`config.mk`:
```
export PLATFORM = asap7
export DESIGN_NAME = fifo_mem_writer
export DESIGN_NICKNAME = d
export VERILOG_FILES = /design/src/rtl/fifo_mem_writer.sv
export SDC_FILE = /design/constraint.sdc
export NUM_CORES = 1
export LEC_CHECK = 0
export BUFFER_PORTS_ARGS = -buffer_cell BUFx2_ASAP7_75t_R
export CORE_UTILIZATION = 49
export CORNER = WC
export CTS_CLUSTER_DIAMETER = 20
export DETAILED_ROUTE_END_ITERATION = 10
export PLACE_DENSITY = 0.78
export SLEW_MARGIN = 40
export SYNTH_ARGS = -nofsm -noshare
export SYNTH_HDL_FRONTEND = slang
export SYNTH_SLANG_ARGS = --single-unit
```
`constraint.sdc`:
```
# times in ps, capacitances in fF
create_clock -name clk_mem -period 400 [get_ports clk_mem]
set_input_delay 20 -clock clk_mem [delete_from_list [all_inputs] [get_ports clk_mem]]
set_output_delay 20 -clock clk_mem [all_outputs]
set_load 5 [all_outputs]
```
`src/rtl/fifo_mem_writer.sv`:
```
// Packs FIFO bytes into 4-lane memory words and writes them with a req/ack handshake.
// Optional macro WORD_PARITY_EN adds a per-lane even-parity output mem_wpar.
module fifo_mem_writer #(
  parameter int DATA_WIDTH = 8,
  parameter int ADDR_WIDTH = 10
) (
  input  logic                    clk_mem,
  input  logic                    reset,
  input  logic [DATA_WIDTH-1:0]   fifo_data,
  input  logic                    fifo_empty,
  output logic                    fifo_r_en,
  input  logic                    flush,
  output logic                    mem_wr_req,
  input  logic                    mem_wr_ack,
  output logic [ADDR_WIDTH-1:0]   mem_addr,
  output logic [4*DATA_WIDTH-1:0] mem_wdata,
  output logic [3:0]              mem_byte_en,
`ifdef WORD_PARITY_EN
  output logic [3:0]              mem_wpar,
`endif
  output logic                    busy,
  output logic [15:0]             words_written
);

  typedef enum logic {FILL = 1'b0, WRITE = 1'b1} state_t;

  state_t                  state_q;
  logic [1:0]              byte_cnt_q;
  logic [DATA_WIDTH-1:0]   lane_q [4];
  logic [3:0]              byte_en_q;
  logic [ADDR_WIDTH-1:0]   addr_q;
  logic [15:0]             words_q;
  logic                    wr_req_q;

  always_ff @(posedge clk_mem) begin
    if (reset) begin
      state_q    <= FILL;
      byte_cnt_q <= 2'd0;
      byte_en_q  <= 4'd0;
      addr_q     <= '0;
      words_q    <= 16'd0;
      wr_req_q   <= 1'b0;
      for (int i = 0; i < 4; i++) lane_q[i] <= '0;
    end else begin
      case (state_q)
        FILL: begin
          // A pop always wins over a simultaneous flush.
          if (!fifo_empty) begin
            lane_q[byte_cnt_q]    <= fifo_data;
            byte_en_q[byte_cnt_q] <= 1'b1;
            byte_cnt_q            <= byte_cnt_q + 2'd1;
            if (byte_cnt_q == 2'd3) begin
              state_q  <= WRITE;
              wr_req_q <= 1'b1;
            end
          end else if (flush && (byte_cnt_q != 2'd0)) begin
            state_q    <= WRITE;
            byte_cnt_q <= 2'd0;
            wr_req_q   <= 1'b1;
          end
        end
        WRITE: begin
          if (mem_wr_ack) begin
            state_q   <= FILL;
            wr_req_q  <= 1'b0;
            addr_q    <= addr_q + 1'b1;
            words_q   <= words_q + 16'd1;
            byte_en_q <= 4'd0;
            for (int i = 0; i < 4; i++) lane_q[i] <= '0;
          end
        end
        default: state_q <= FILL;
      endcase
    end
  end

  assign fifo_r_en     = !reset && (state_q == FILL) && !fifo_empty;
  assign mem_wr_req    = wr_req_q;
  assign mem_addr      = addr_q;
  assign mem_wdata     = {lane_q[3], lane_q[2], lane_q[1], lane_q[0]};
  assign mem_byte_en   = byte_en_q;
  assign words_written = words_q;
  assign busy          = (state_q != FILL) || (byte_cnt_q != 2'd0);

`ifdef WORD_PARITY_EN
  function automatic logic lane_parity(input logic [DATA_WIDTH-1:0] d, input logic en);
    return en & (^d);
  endfunction

  // Derived from the held lane registers, so it stays stable with mem_wdata.
  always_comb begin
    mem_wpar = 4'd0;
    for (int i = 0; i < 4; i++) mem_wpar[i] = lane_parity(lane_q[i], byte_en_q[i]);
  end
`endif

endmodule
```
### Yosys cells after proc, flatten, opt, wreduce, memory -nomap -nowiden

Memories as Yosys holds them, arrays and structs flattened.
Cells that the tools add are included.

| storage, ports and cells | value |
|---|---|
| register bits after elaboration | 34 |
| RAM bits | 32 |
| memories | 1 |

Memory list:

| name | words | bits a word | read ports | clocked after memory_dff | wr ports | line | source |
|---|---|---|---|---|---|---|---|
| lane_q | 4 | 8 | 4 | 0 | 4 | 29 | `logic [DATA_WIDTH-1:0] lane_q [4];` |

| cells by class | value |
|---|---|
| add/sub/neg operators | 3 |
| order comparisons | 2 |
| eq/ne operators | 6 |
| mux-type cells | 34 |
| bitwise operators | 6 |
| reduce and logical (&&, ||, !) cells | 13 |

Operator list:

| operator | count |
|---|---|
| $mux 8 | 5 |
| $mux 1 | 20 |
| $add 16x1->16 const B | 1 |
| $add 10x1->10 const B | 1 |
| $mux 4 | 2 |
| $pmux 4 s2 | 1 |
| $reduce_or 8->1 | 1 |
| $mux 2 | 3 |
| $ne 3x3->1 const B | 2 |
| $reduce_and 2->1 | 3 |
| $logic_and 1x1->1 | 4 |
| $ne 2x2->1 const B | 2 |
| $or 1x1->1 | 4 |
| $or 4x4->4 | 1 |
| $pmux 1 s2 | 2 |
| $lt 2x3->1 const B | 1 |
| $reduce_and 3->1 | 1 |
| $add 2x1->2 const B | 1 |
| $demux 1 s2 | 1 |
| $eq 2x2->1 const B | 1 |
| $ge 2x1->1 const B | 1 |
| $logic_not 1->1 | 2 |
| $ne 2x1->1 const B | 1 |
| $reduce_bool 2->1 | 1 |
| other kinds (2) | 2 |

### Depth between registers and ports, before layout

Gate-level depths: netlist of run 1.

| logic depth | value |
|---|---|
| word-level depth | 7 |
| gate-level depth with buffers | 8 |
| mapped depth without buffers | 5 |

### Worst setup path before layout of run 1

No wires, ideal clock.

| timing | value |
|---|---|
| path type | register -> register |
| from | register state_q |
| to | memory lane_q[0][0] |
| arrival | 400.4 ps |
| slack | -27.9 ps |
| cell stages (with the launch flop) | 9 |
| period minus slack after synthesis | 427.9 ps |
| cells stage by stage | DFFHQNx1 BUFx12f INVx2 OR3x1 OR2x2 BUFx2 NOR2x2 AO32x1 BUFx2 |

RTL lines:

| element | line | source |
|---|---|---|
| from (decl) | 27 | `state_t state_q;` |
| from (signal assigned) | 37 | `state_q <= FILL;` |
| from (signal assigned) | 53 | `state_q <= WRITE;` |
| from (signal assigned) | 57 | `state_q <= WRITE;` |
| to (decl) | 29 |  |

### Final worst setup path of run 1

| timing | value |
|---|---|
| from | register words_q[1], in the netlist words_written[1] |
| to | register words_q[13], in the netlist words_written[13] |

| on the way | value |
|---|---|
| longest elaborated chain between the ends | 1 |

RTL lines:

| element | line | source |
|---|---|---|
| from (decl) | 32 | `logic [15:0] words_q;` |
| from (signal assigned) | 67 | `words_q <= words_q + 16'd1;` |
| $add 16x1->16 | 67 |  |

No other way between the ends.
A chain may end at the register's enable or synchronous reset.

==> impl_summary.txt, run 1 <==
----------------------------------------------------
[Timing]
  Max-slew violation total from the final report ... 0
  Shortest clock period the worst path allows after layout ... 406.7 ps
  Number of setup violations in the final report ... 5
  Number of hold violations in the final report ... 0
  Maximum achievable frequency ... 2.459 GHz
  Transition time at the pin with the least slew margin ... 140.1 ps
  Final critical-path share of the clock period ... 1.017
  Clock Skew ... 9.931 ps
  Minimum setup slack in the final design ... -6.688 ps
  Setup repair after global routing missed its margin ... yes
  Worst max-slew margin expressed relative to the limit ... 0.5622
  Worst hold slack ... 7.448 ps

[Place]
  DPL Wire Length ... 574.5 um
  Cell area after placement ... 46.71 um2
  Final estimated routing congestion in global placement ... 0.5306
  Buffers added on ports ... 77
  Worst Setup Slack post-DPL ... -22.06 ps

[Global route]
  Pin count of the biggest net entering global routing ... 33
  Via count of the first global-routing pass ... 2919
  Global-route wire length before repair ... 1312 um
  All-Layer GR Usage ... 0.08136
  Congestion Overflow GR ... 0

[Floorplanning]
  Die X ... 11.18 um
  Total Die Area ... 125.0 um2
  Area of the placeable core ... 81.31 um2
  Number of placement rows ... 33
  Die height ... 11.18 um
  # IOs ... 78
  Starting utilization of the core area ... 0.5078

[Clocking]
  Clock root cell ... BUFx2_ASAP7_75t_R
  Insertion delay to the later sink of the worst-skew pair ... 97 ps
  Maximum level of the CTS H-tree ... 3
  Maximum number of buffers from clock root to sink ... 2
  Clock tree from TritonCTS ... done
  Clock Pin Slew Worst Setup and Hold Paths ... 59 ps
  Num Clock Sinks ... 66
  Number of clock buffers inserted by TritonCTS ... 9

[Worst setup path]
  Maximum single-stage delay on the critical path ... 91 ps
  WP data arrival ... 483 ps
  Number of buffer and inverter stages on the critical path ... 0
  Kind of end point of the critical path ... flip-flop
  Nature of the critical path startpoint ... flip-flop
  Slowest stage cell on the critical path ... DFFHQNx1_ASAP7_75t_R
  Delay-heaviest family, CP ... simple AND/OR/NAND/NOR gates
  Worst path required time ... 476 ps
  Crit Path Class ... reg -> reg
  Cell chain of the critical path ... OR3x1 > OR4x2 > OR5x2 > XNOR2x2 > AND2x2
  Critical-path maximum fanout ... 5

[Synth]
  Yosys cell types ... 29
  Count of mapped cells out of synthesis ... 328
  Post-Synthesis Cell Area ... 41.29 um2
  Sequential cell area fraction in the yosys report ... 0.4661
  Synthesized net count ... 341
  Flop and latch count out of synthesis ... 66
  Synth Warn # ... 1
  Mapped Avg Cell Area ... 0.1259 um2

[Status]
  Violated checks ... setup timing
  Run status ... complete, but fails checks

[Power]
  Static power due to leakage ... 731.5 nW
  Power density relative to cell area ... 6183 mW/mm2
  Worst voltage drop across the vdd grid ... 2.304 mV
  Pwr Total ... 0.0003227 W

[Routing]
  Remaining antenna violation count ... 0
  Number of iterations in the first detailed-routing pass ... 4
  Total wire length ... 826 um
  M4 wire length ... 91 um
  Post-route DRC violation count ... 0
  Per-cell via count in the routed design ... 6.269
  Via count ... 3147
  WL M3 ... 400 um
  Final routed wire length divided by cell count ... 1.645 um
  Wl on M2 ... 294 um
  Initial DRC Count ... 79

[Cells and area]
  Antenna Cells ... 0
  Fraction of the core area covered by cells at the end of the flow ... 0.6419
  Number of fillers in the final layout ... 418
  Post-layout nets ... 444
  Area growth, synth to finish ... 26.41%
  Finished layout cell area ... 52.20 um2
  Ratio of cells with drive above 1 in the final layout ... 0.4472

[Run]
  Reported max-cap violation count ... 0

[Worst hold path]
  Hold Path Class ... in -> reg

----------------------------------------------------
repair_timing:
action	CTS	global route
hold buffers	27	5
setup buffers	3	6
gates resized for setup	1	4
endpoints found under the setup margin	8	27
cloned	1	0
endpoints found under the hold margin	38	16
pin swaps	2	4
metrics by stage:
stage	TNS, ps	std cells
4_1_cts	-15.47	491
3_3_place_gp	-38.11	444
3_5_place_dp	-69.43	444
2_1_floorplan	-95.14	328
6_report	-24.01	502
5_1_grt	-88.00	502
cells by family after synthesis:
family / count (synthesis) / share of synthesized area
xor+xnor: 7 / 0.02860
simple gates: 82 / 0.1875
compound gates: 55 / 0.1515
buf+inv: 118 / 0.1663
flops: 66 / 0.4661
state kept, by name, summed over array words and instances, names as in the netlist:
register,cells
state_q,1
mem_wr_req,1
mem_byte_en,4
mem_addr,10
byte_cnt_q,2
words_written,16
lane_q,32
Yosys cell counts, drive strengths merged:
cell	count	area, um2
AO32	32	3.732
AOI21	6	0.6998
OR4	6	0.6415
OR2	10	0.9040
AO21	4	0.3499
OAI22	1	0.1458
OA211	2	0.2333
DFFHQN	66	19.25
OAI21	5	0.5832
AND3	18	1.604
OA21	5	0.5103
OR3	13	1.137
XNOR2	7	1.181
NAND2	14	1.225
OR5	6	0.7436
BUF	49	3.835
AND2	9	0.9040
NOR2	6	0.5832
INV	69	3.033
tightest hold or removal path, delay by kind of cell:
kind / cells / cell delay, ps
AND/OR/NAND/NOR: 1 / 16
AO/OA/AOI/OAI: 2 / 47
buffers and inverters: 2 / 51
final cells by class:
type | count | area, um2 | share of cell area
Multi-Input combinational cell | 145 | 15.44 | 0.2958
Tap cell | 66 | 1.925 | 0.03687
Clock inverter | 5 | 0.6707 | 0.01285
Clock buffer | 11 | 1.531 | 0.02933
Timing Repair Buffer | 140 | 10.34 | 0.1980
Sequential cell | 66 | 19.25 | 0.3687
Inverter | 69 | 3.047 | 0.05838
worst paths after layout:
check	cells after the start	startpoint	to	slack [ps]
hold / removal	5	flush	state_q	7
setup / recovery	5	words_written[1]	words_written[13]	-7
hold reg to reg	1	mem_byte_en[0]	mem_byte_en[0]	77
setup reg to reg	5	words_written[1]	words_written[13]	-7
cell usage in the layout, fill, tap and decap left out, types with 6 or more instances in the layout:
cell                  Yosys  final
OR2x2_ASAP7_75t_R         9      8
AO32x1_ASAP7_75t_R       32     32
BUFx2_ASAP7_75t_R        47    144
AOI21x1_ASAP7_75t_R       6      6
OR3x1_ASAP7_75t_R        13     12
INVx1_ASAP7_75t_R        68     68
NAND2x1_ASAP7_75t_R      14     14
AND2x2_ASAP7_75t_R        7      6
DFFHQNx1_ASAP7_75t_R     66     66
AND3x1_ASAP7_75t_R       16     16
routing by layer:
layer | vias up | GRT usage | share of wire
M6 | 0 | 0 | 0
M2 | 1594 | 0.1782 | 0.36
M1 | 1255 | - | -
M7 | - | 0 | 0
M3 | 239 | 0.1574 | 0.48
M4 | 59 | 0.02597 | 0.11
M5 | 0 | 0.03675 | 0.048
report_power, final:
part           leakage, nW  switching, W  internal [W]
clock                 35.8     0.0000614     0.0000630
combinational          527     0.0000215     0.0000153
sequential             169    0.00000196      0.000159
total                  732     0.0000850      0.000237
Note: power is estimated with default switching activity, not from simulation.
==> inputs of run 2 (changes only) <==
Clock period 400 ps to 365 ps, I/O delays scaled along.
==> run 2 against run 1 <==
  * The flow still finishes with violations (setup timing)
  * Die area is the same
  * First-iteration DRC count shrank 1.3%
  * Global-route usage is 0.13 points lower
  * Final cell count rose by 1.8%
  * Clock skew shrank 0.62 ps
  * Wire length down 3.6%
  * Worst hold slack gained 1.2 ps
  * Combinational power grew 13%
==> impl_summary.txt, run 2 (synthesis results as in run 1) <==
----------------------------------------------------
[Routing]
  Wl on M2 ... 295 um (+0.34%)
  Remaining antenna violation count ... 0 (unchanged)
  M4 wire length ... 87 um (-4.4%)
  Number of iterations in the first detailed-routing pass ... 4 (unchanged)
  Total wire length ... 796 um (-3.6%)
  Post-route DRC violation count ... 0 (unchanged)
  Final routed wire length divided by cell count ... 1.558 um (-5.3%)
  Per-cell via count in the routed design ... 6.202 (-1.1%)
  Via count ... 3169 (+0.70%)
  Initial DRC Count ... 78 (-1.3%)
  WL M3 ... 377 um (-5.8%)

[Power]
  Worst voltage drop across the vdd grid ... 2.061 mV (-11%)
  Static power due to leakage ... 734.1 nW (+0.35%)
  Power density relative to cell area ... 6128 mW/mm2 (-0.88%)
  Pwr Total ... 0.0003209 W (-0.55%)

[Cells and area]
  Leading cell type in the layout, fill and taps excluded ... BUFx2_ASAP7_75t_R
  Most frequent cells in the layout ... 151 x BUFx2_ASAP7_75t_R, 68 x INVx1_ASAP7_75t_R, 66 x DFFHQNx1_ASAP7_75t_R
  Fraction of the core area covered by cells at the end of the flow ... 0.6441 (+0.002152)
  Area growth, synth to finish ... 26.83%
  Post-layout nets ... 453 (+2.0%)
  Max FFs per register ... 32 (unchanged)
  Antenna Cells ... 0 (unchanged)
  Most flops, register ... lane_q
  Ratio of cells with drive above 1 in the final layout ... 0.4629 (+0.01567)

[Worst hold path]
  Endpoint of the worst hold path ... byte_cnt_q[1]
  Worst hold path depth ... 5 (unchanged)
  Hold_sp ... flush
  Hold Path Class ... in -> reg

[Worst setup path]
  Worst path required time ... 441 ps (-35 ps)
  Launch point of the critical path ... words_written[1]
  Setup slack of the worst register-to-register path ... -44 ps (-37 ps)
  WP data arrival ... 485 ps (+2 ps)
  Nature of the critical path startpoint ... flip-flop
  R2R Path End ... words_written[13]
  Maximum single-stage delay on the critical path ... 91 ps (about the same)
  Reg-to-Reg Start ... words_written[1]
  Critical-path maximum fanout ... 5 (unchanged)
  Slowest stage cell on the critical path ... DFFHQNx1_ASAP7_75t_R
  Crit Path Class ... reg -> reg
  Register-to-Register Path Depth ... 5 (unchanged)
  Cell chain of the critical path ... OR3x1 > OR4x2 > OR5x2 > XNOR2x2 > AND2x2
  Kind of end point of the critical path ... flip-flop

[Timing]
  Worst max-slew margin expressed relative to the limit ... 0.5778 (+0.01564)
  Worst hold slack ... 8.624 ps (+1.176 ps)
  Max-slew violation total from the final report ... 0 (unchanged)
  Number of setup violations in the final report ... 28 (+23)
  Transition time at the pin with the least slew margin ... 135.1 ps (-5.004 ps)
  Clock Skew ... 9.312 ps (-0.6181 ps)
  Maximum achievable frequency ... 2.447 GHz (-0.50%)
  Setup repair after global routing missed its margin ... yes
  Final critical-path share of the clock period ... 1.120 (+0.1031)
  Shortest clock period the worst path allows after layout ... 408.7 ps (+2.044 ps)
  Number of hold violations in the final report ... 0 (unchanged)
  Minimum setup slack in the final design ... -43.73 ps (-37.04 ps)

[Global route]
  Congestion Overflow GR ... 0 (unchanged)
  Pin count of the biggest net entering global routing ... 33 (unchanged)
  Via count of the first global-routing pass ... 2985 (+2.3%)
  Global-route wire length before repair ... 1285 um (-2.1%)
  All-Layer GR Usage ... 0.08005 (-0.001310)

[Floorplanning]
  Die X ... 11.18 um (unchanged)
  Starting utilization of the core area ... 0.5078 (unchanged)
  Number of placement rows ... 33 (unchanged)
  Total Die Area ... 125.0 um2 (unchanged)
  # IOs ... 78 (unchanged)
  Die height ... 11.18 um (unchanged)
  Area of the placeable core ... 81.31 um2 (unchanged)

[Clocking]
  Maximum level of the CTS H-tree ... 3 (unchanged)
  Clock Pin Slew Worst Setup and Hold Paths ... 58 ps (about the same)
  Insertion delay to the later sink of the worst-skew pair ... 96 ps (about the same)
  Number of clock buffers inserted by TritonCTS ... 9 (unchanged)
  Maximum number of buffers from clock root to sink ... 2 (unchanged)
  Clock root cell ... BUFx2_ASAP7_75t_R
  Clock tree from TritonCTS ... done
  Num Clock Sinks ... 66 (unchanged)

[Run]
  Reported max-cap violation count ... 0 (unchanged)

[Status]
  Run status ... complete, but fails checks
  Violated checks ... setup timing

[Place]
  DPL Wire Length ... 576.7 um (+0.38%)
  Buffers added on ports ... 77 (unchanged)
  Final estimated routing congestion in global placement ... 0.5395 (+1.7%)

----------------------------------------------------
==> run 2: where the power goes <==
group / leakage (nW) / switching [W] / internal [W] / total (W)
sequential: 169 / 0.00000187 / 0.000174 / 0.000176
clock: 22.4 / 0.0000660 / 0.0000368 / 0.000103
combinational: 543 / 0.0000241 / 0.0000175 / 0.0000421
total: 734 / 0.0000920 / 0.000228 / 0.000321
==> run 2: critical path: cells and delay by family, from the launching register on <==
kind          cells  cell delay, ps
simple gates      4             251
flops             1              91
xor+xnor          1              47
==> run 2: worst max path at each step <==
stage                              to  slack [ps]  depth (start not counted)
global placement    words_written[13]         -52                          5
floorplan           words_written[15]         -54                          6
global route        words_written[13]         -49                          5
finish              words_written[13]         -44                          5
CTS                 words_written[13]         -41                          5
detailed placement  words_written[13]         -56                          5
==> run 2: metrics by stage <==
| step | std cells | TNS [ps] | worst slack, ps | instance area (um2) |
|---|---|---|---|---|
| after global placement | 453 | -366.8 | -51.93 | 47.43 |
| after global routing | 511 | -867.2 | -48.96 | 52.37 |
| after floorplan | 328 | -656.2 | -54.29 | 41.64 |
| after detailed placement | 453 | -404.2 | -56.40 | 47.43 |
| after CTS | 510 | -456.4 | -41.29 | 52.37 |
| final | 511 | -394.3 | -43.73 | 52.37 |
==> run 2: per-layer routing <==
| metal | global-route usage | share of wire |
|---|---|---|
| M7 | 0 | 0 |
| M6 | 0 | 0 |
| M5 | 0.03001 | 0.043 |
| M4 | 0.03214 | 0.11 |
| M3 | 0.1591 | 0.47 |
| M2 | 0.1697 | 0.37 |
==> run 2: cell type report <==
class                   count  area, um2
fillers                   441      28.94
flip-flops and latches     66      19.25
multi-input cells         145      15.41
repair buffers            149      11.02
inverters                  69      3.120
well taps                  66      1.925
clock buffers              10     0.8602
clock inverters             6     0.7873
==> run 2: repair_timing <==
| item | 4_1_cts | 5_1_grt |
|---|---|---|
| setup buffers | 13 | 0 |
| gates cloned | 1 | 0 |
| gates resized for setup | 8 | 0 |
| pin swaps | 12 | 3 |
| endpoints found under the hold margin | 36 | 6 |
| endpoints found under the setup margin | 48 | 53 |
| hold buffers | 27 | 2 |
==> inputs of run 3 (changes only) <==
Settings changed: CORE_UTILIZATION 49 to 50, CTS_BUF_LIST set to BUFx2_ASAP7_75t_R BUFx4_ASAP7_75t_R BUFx8_ASAP7_75t_R, PLACE_DENSITY 0.78 to 0.79.
==> run 3 against run 2 <==
  * Maximum frequency is 2.5% lower
  * Wire length up 1.9%
  * Sequential share of layout area rose by 0.32 points
  * Worst hold slack worse by 2.5 ps
  * Utilization up 0.21 points
  * The flow still finishes with violations (setup timing)
  * Via count down 1.8%
  * Flip-flop and latch count is the same
  * Critical endpoint unchanged
  * Register-to-register slack lost 11 ps
  * Die area is 1.6% lower
  * Clock power down 6%
==> impl_summary.txt, run 3 (synthesis results as in run 1) <==
----------------------------------------------------
[Status]
  Run status ... complete, but fails checks
  Violated checks ... setup timing

[Timing]
  Setup Total Neg Slack ... -429.2 ps (-34.93 ps)
  Clock Skew ... 10.65 ps (+1.341 ps)
  Transition time at the pin with the least slew margin ... 133.6 ps (-1.513 ps)
  Number of setup violations in the final report ... 14 (-50%)
  Setup repair after global routing missed its margin ... yes
  Final critical-path share of the clock period ... 1.149 (+0.02885)
  Number of hold violations in the final report ... 0 (unchanged)
  Max-slew violation total from the final report ... 0 (unchanged)
  Maximum achievable frequency ... 2.385 GHz (-2.5%)
  Worst max-slew margin expressed relative to the limit ... 0.5825 (+0.004727)
  Minimum setup slack in the final design ... -54.26 ps (-10.53 ps)
  Shortest clock period the worst path allows after layout ... 419.3 ps (+10.53 ps)

[Cells and area]
  Number of fillers in the final layout ... 445 (+0.91%)
  Leading cell type in the layout, fill and taps excluded ... BUFx2_ASAP7_75t_R
  Final non-filler cell total ... 508 (-0.59%)
  Most flops, register ... lane_q
  Area of the multi-input gates ... 15.35 um2 (-0.38%)
  Post-layout nets ... 450 (-0.66%)
  Finished layout cell area ... 51.92 um2 (-0.86%)
  Most frequent cells in the layout ... 146 x BUFx2_ASAP7_75t_R, 68 x INVx1_ASAP7_75t_R, 66 x DFFHQNx1_ASAP7_75t_R
  Max FFs per register ... 32 (unchanged)
  Area taken by flip-flops and latches ... 19.25 um2 (unchanged)
  Antenna Cells ... 0 (unchanged)
  Area growth, synth to finish ... 25.74%
  Ratio of cells with drive above 1 in the final layout ... 0.4570 (-0.005908)

[Routing]
  Total wire length ... 811 um (+1.9%)
  Number of iterations in the first detailed-routing pass ... 3 (-1)
  Per-cell via count in the routed design ... 6.126 (-1.2%)
  Post-route DRC violation count ... 0 (unchanged)
  Final routed wire length divided by cell count ... 1.596 um (+2.5%)
  Via count ... 3112 (-1.8%)
  Remaining antenna violation count ... 0 (unchanged)
  Initial DRC Count ... 67 (-14%)

[Clocking]
  Clock root cell ... BUFx2_ASAP7_75t_R
  Num Clock Sinks ... 66 (unchanged)
  Clock tree from TritonCTS ... done
  Number of clock buffers inserted by TritonCTS ... 9 (unchanged)
  Insertion delay to the later sink of the worst-skew pair ... 96 ps (about the same)
  Clock Pin Slew Worst Setup and Hold Paths ... 59 ps (about the same)
  Maximum level of the CTS H-tree ... 3 (unchanged)
  Maximum number of buffers from clock root to sink ... 2 (unchanged)

[Worst setup path]
  Setup slack of the worst register-to-register path ... -54 ps (-11 ps)
  Critical-path maximum fanout ... 5 (unchanged)
  WP data arrival ... 492 ps (+7 ps)
  Crit Path Class ... reg -> reg
  Worst path required time ... 437 ps (-4 ps)
  Kind of end point of the critical path ... flip-flop
  Nature of the critical path startpoint ... flip-flop

[Global route]
  Congestion Overflow GR ... 0 (unchanged)
  All-Layer GR Usage ... 0.08076 (+0.0007100)
  Global-route wire length before repair ... 1279 um (-0.47%)
  Via count of the first global-routing pass ... 2968 (-0.57%)
  Pin count of the biggest net entering global routing ... 33 (unchanged)

[Power]
  Power density relative to cell area ... 6072 mW/mm2 (-0.92%)
  Static power due to leakage ... 730.8 nW (-0.45%)
  Worst voltage drop across the vdd grid ... 2.422 mV (+18%)

[Place]
  Cell area after placement ... 47.52 um2 (+0.18%)
  DPL Wire Length ... 568.8 um (-1.4%)
  Worst Setup Slack post-DPL ... -49.59 ps (+6.806 ps)
  Final estimated routing congestion in global placement ... 0.5173 (-4.1%)
  Buffers added on ports ... 77 (unchanged)
  Post-Place Cells ... 454 (+0.22%)

[Floorplanning]
  Die X ... 11.09 um (-0.82%)
  Die height ... 11.09 um (-0.82%)
  Area of the placeable core ... 80.35 um2 (-1.2%)
  Starting utilization of the core area ... 0.5139 (+0.006086)
  Total Die Area ... 122.9 um2 (-1.6%)
  Number of placement rows ... 33 (unchanged)
  # IOs ... 78 (unchanged)

[Worst hold path]
  Hold Path Class ... in -> reg

[Run]
  Reported max-cap violation count ... 0 (unchanged)

----------------------------------------------------
## run 3: cell types whose count changed in the layout (fill, tap and decap cells not counted), sizes merged
cell,delta
INV,+1
CKINVDC,-1
BUF,-3
## run 3: stage by stage
step / hold WS (ps) / power, W / utilization
finish: 6.115 / 0.0003153 / 0.6462
CTS: 1.226 / 0.0003129 / 0.6345
detailed placement: 60.71 / 0.0002196 / 0.5914
global placement: 59.66 / 0.0002193 / 0.5914
global route: -0.1484 / 0.0003239 / 0.6462
floorplan: 37.46 / 0.0002136 / -
## run 3: power by group
group / internal (W) / switching [W] / leakage [nW] / total, W
Combinational: 0.0000178 / 0.0000242 / 543 / 0.0000426
Clock: 0.0000330 / 0.0000637 / 19.6 / 0.0000968
Sequential: 0.000174 / 0.00000182 / 169 / 0.000176
Total: 0.000225 / 0.0000898 / 731 / 0.000315
## run 3: final timing paths
check | from | cells after the start | end
worst max-delay path | words_written[2] | 5 | words_written[13]
worst max register to register | words_written[2] | 5 | words_written[13]
worst min-delay path | flush | 5 | state_q
worst min register to register | mem_byte_en[0] | 1 | mem_byte_en[0]
## run 3: repair_timing
action,4_1_cts,5_1_grt
setup endpoints to repair,20,50
setup buffers,4,4
resized for setup,0,12
cloned,1,0
endpoints found under the hold margin,35,17
pin swaps,8,9
hold buffers,24,5
## run 3: area by class of cell
cell class	count	share of cell area
clock buffer	10	0.01601
timing repair buffer	146	0.2109
multi-input combinational	145	0.2957
tap	66	0.03707
sequential	66	0.3707
inverter	69	0.06010
clock inverter	6	0.009548
## run 3: worst max-delay path: stages, from the launching register on
cell and delay [ps]:
DFFHQNx1_ASAP7_75t_R 93, OR3x1_ASAP7_75t_R 57, OR4x2_ASAP7_75t_R 82, OR5x2_ASAP7_75t_R 90, XNOR2x2_ASAP7_75t_R 47, AND2x2_ASAP7_75t_R 28
## run 3: metal layers
| layer | up-vias | routed length (um) | global-route usage | share of wire |
|---|---|---|---|---|
| M1 | 1269 | - | - | - |
| M2 | 1619 | 299 | 0.1643 | 0.37 |
| M3 | 183 | 396 | 0.1646 | 0.49 |
| M4 | 41 | 86 | 0.03679 | 0.11 |
| M5 | 0 | 29 | 0.02833 | 0.036 |
| M6 | 0 | 0 | 0 | 0 |
| M7 | - | 0 | 0 | 0 |
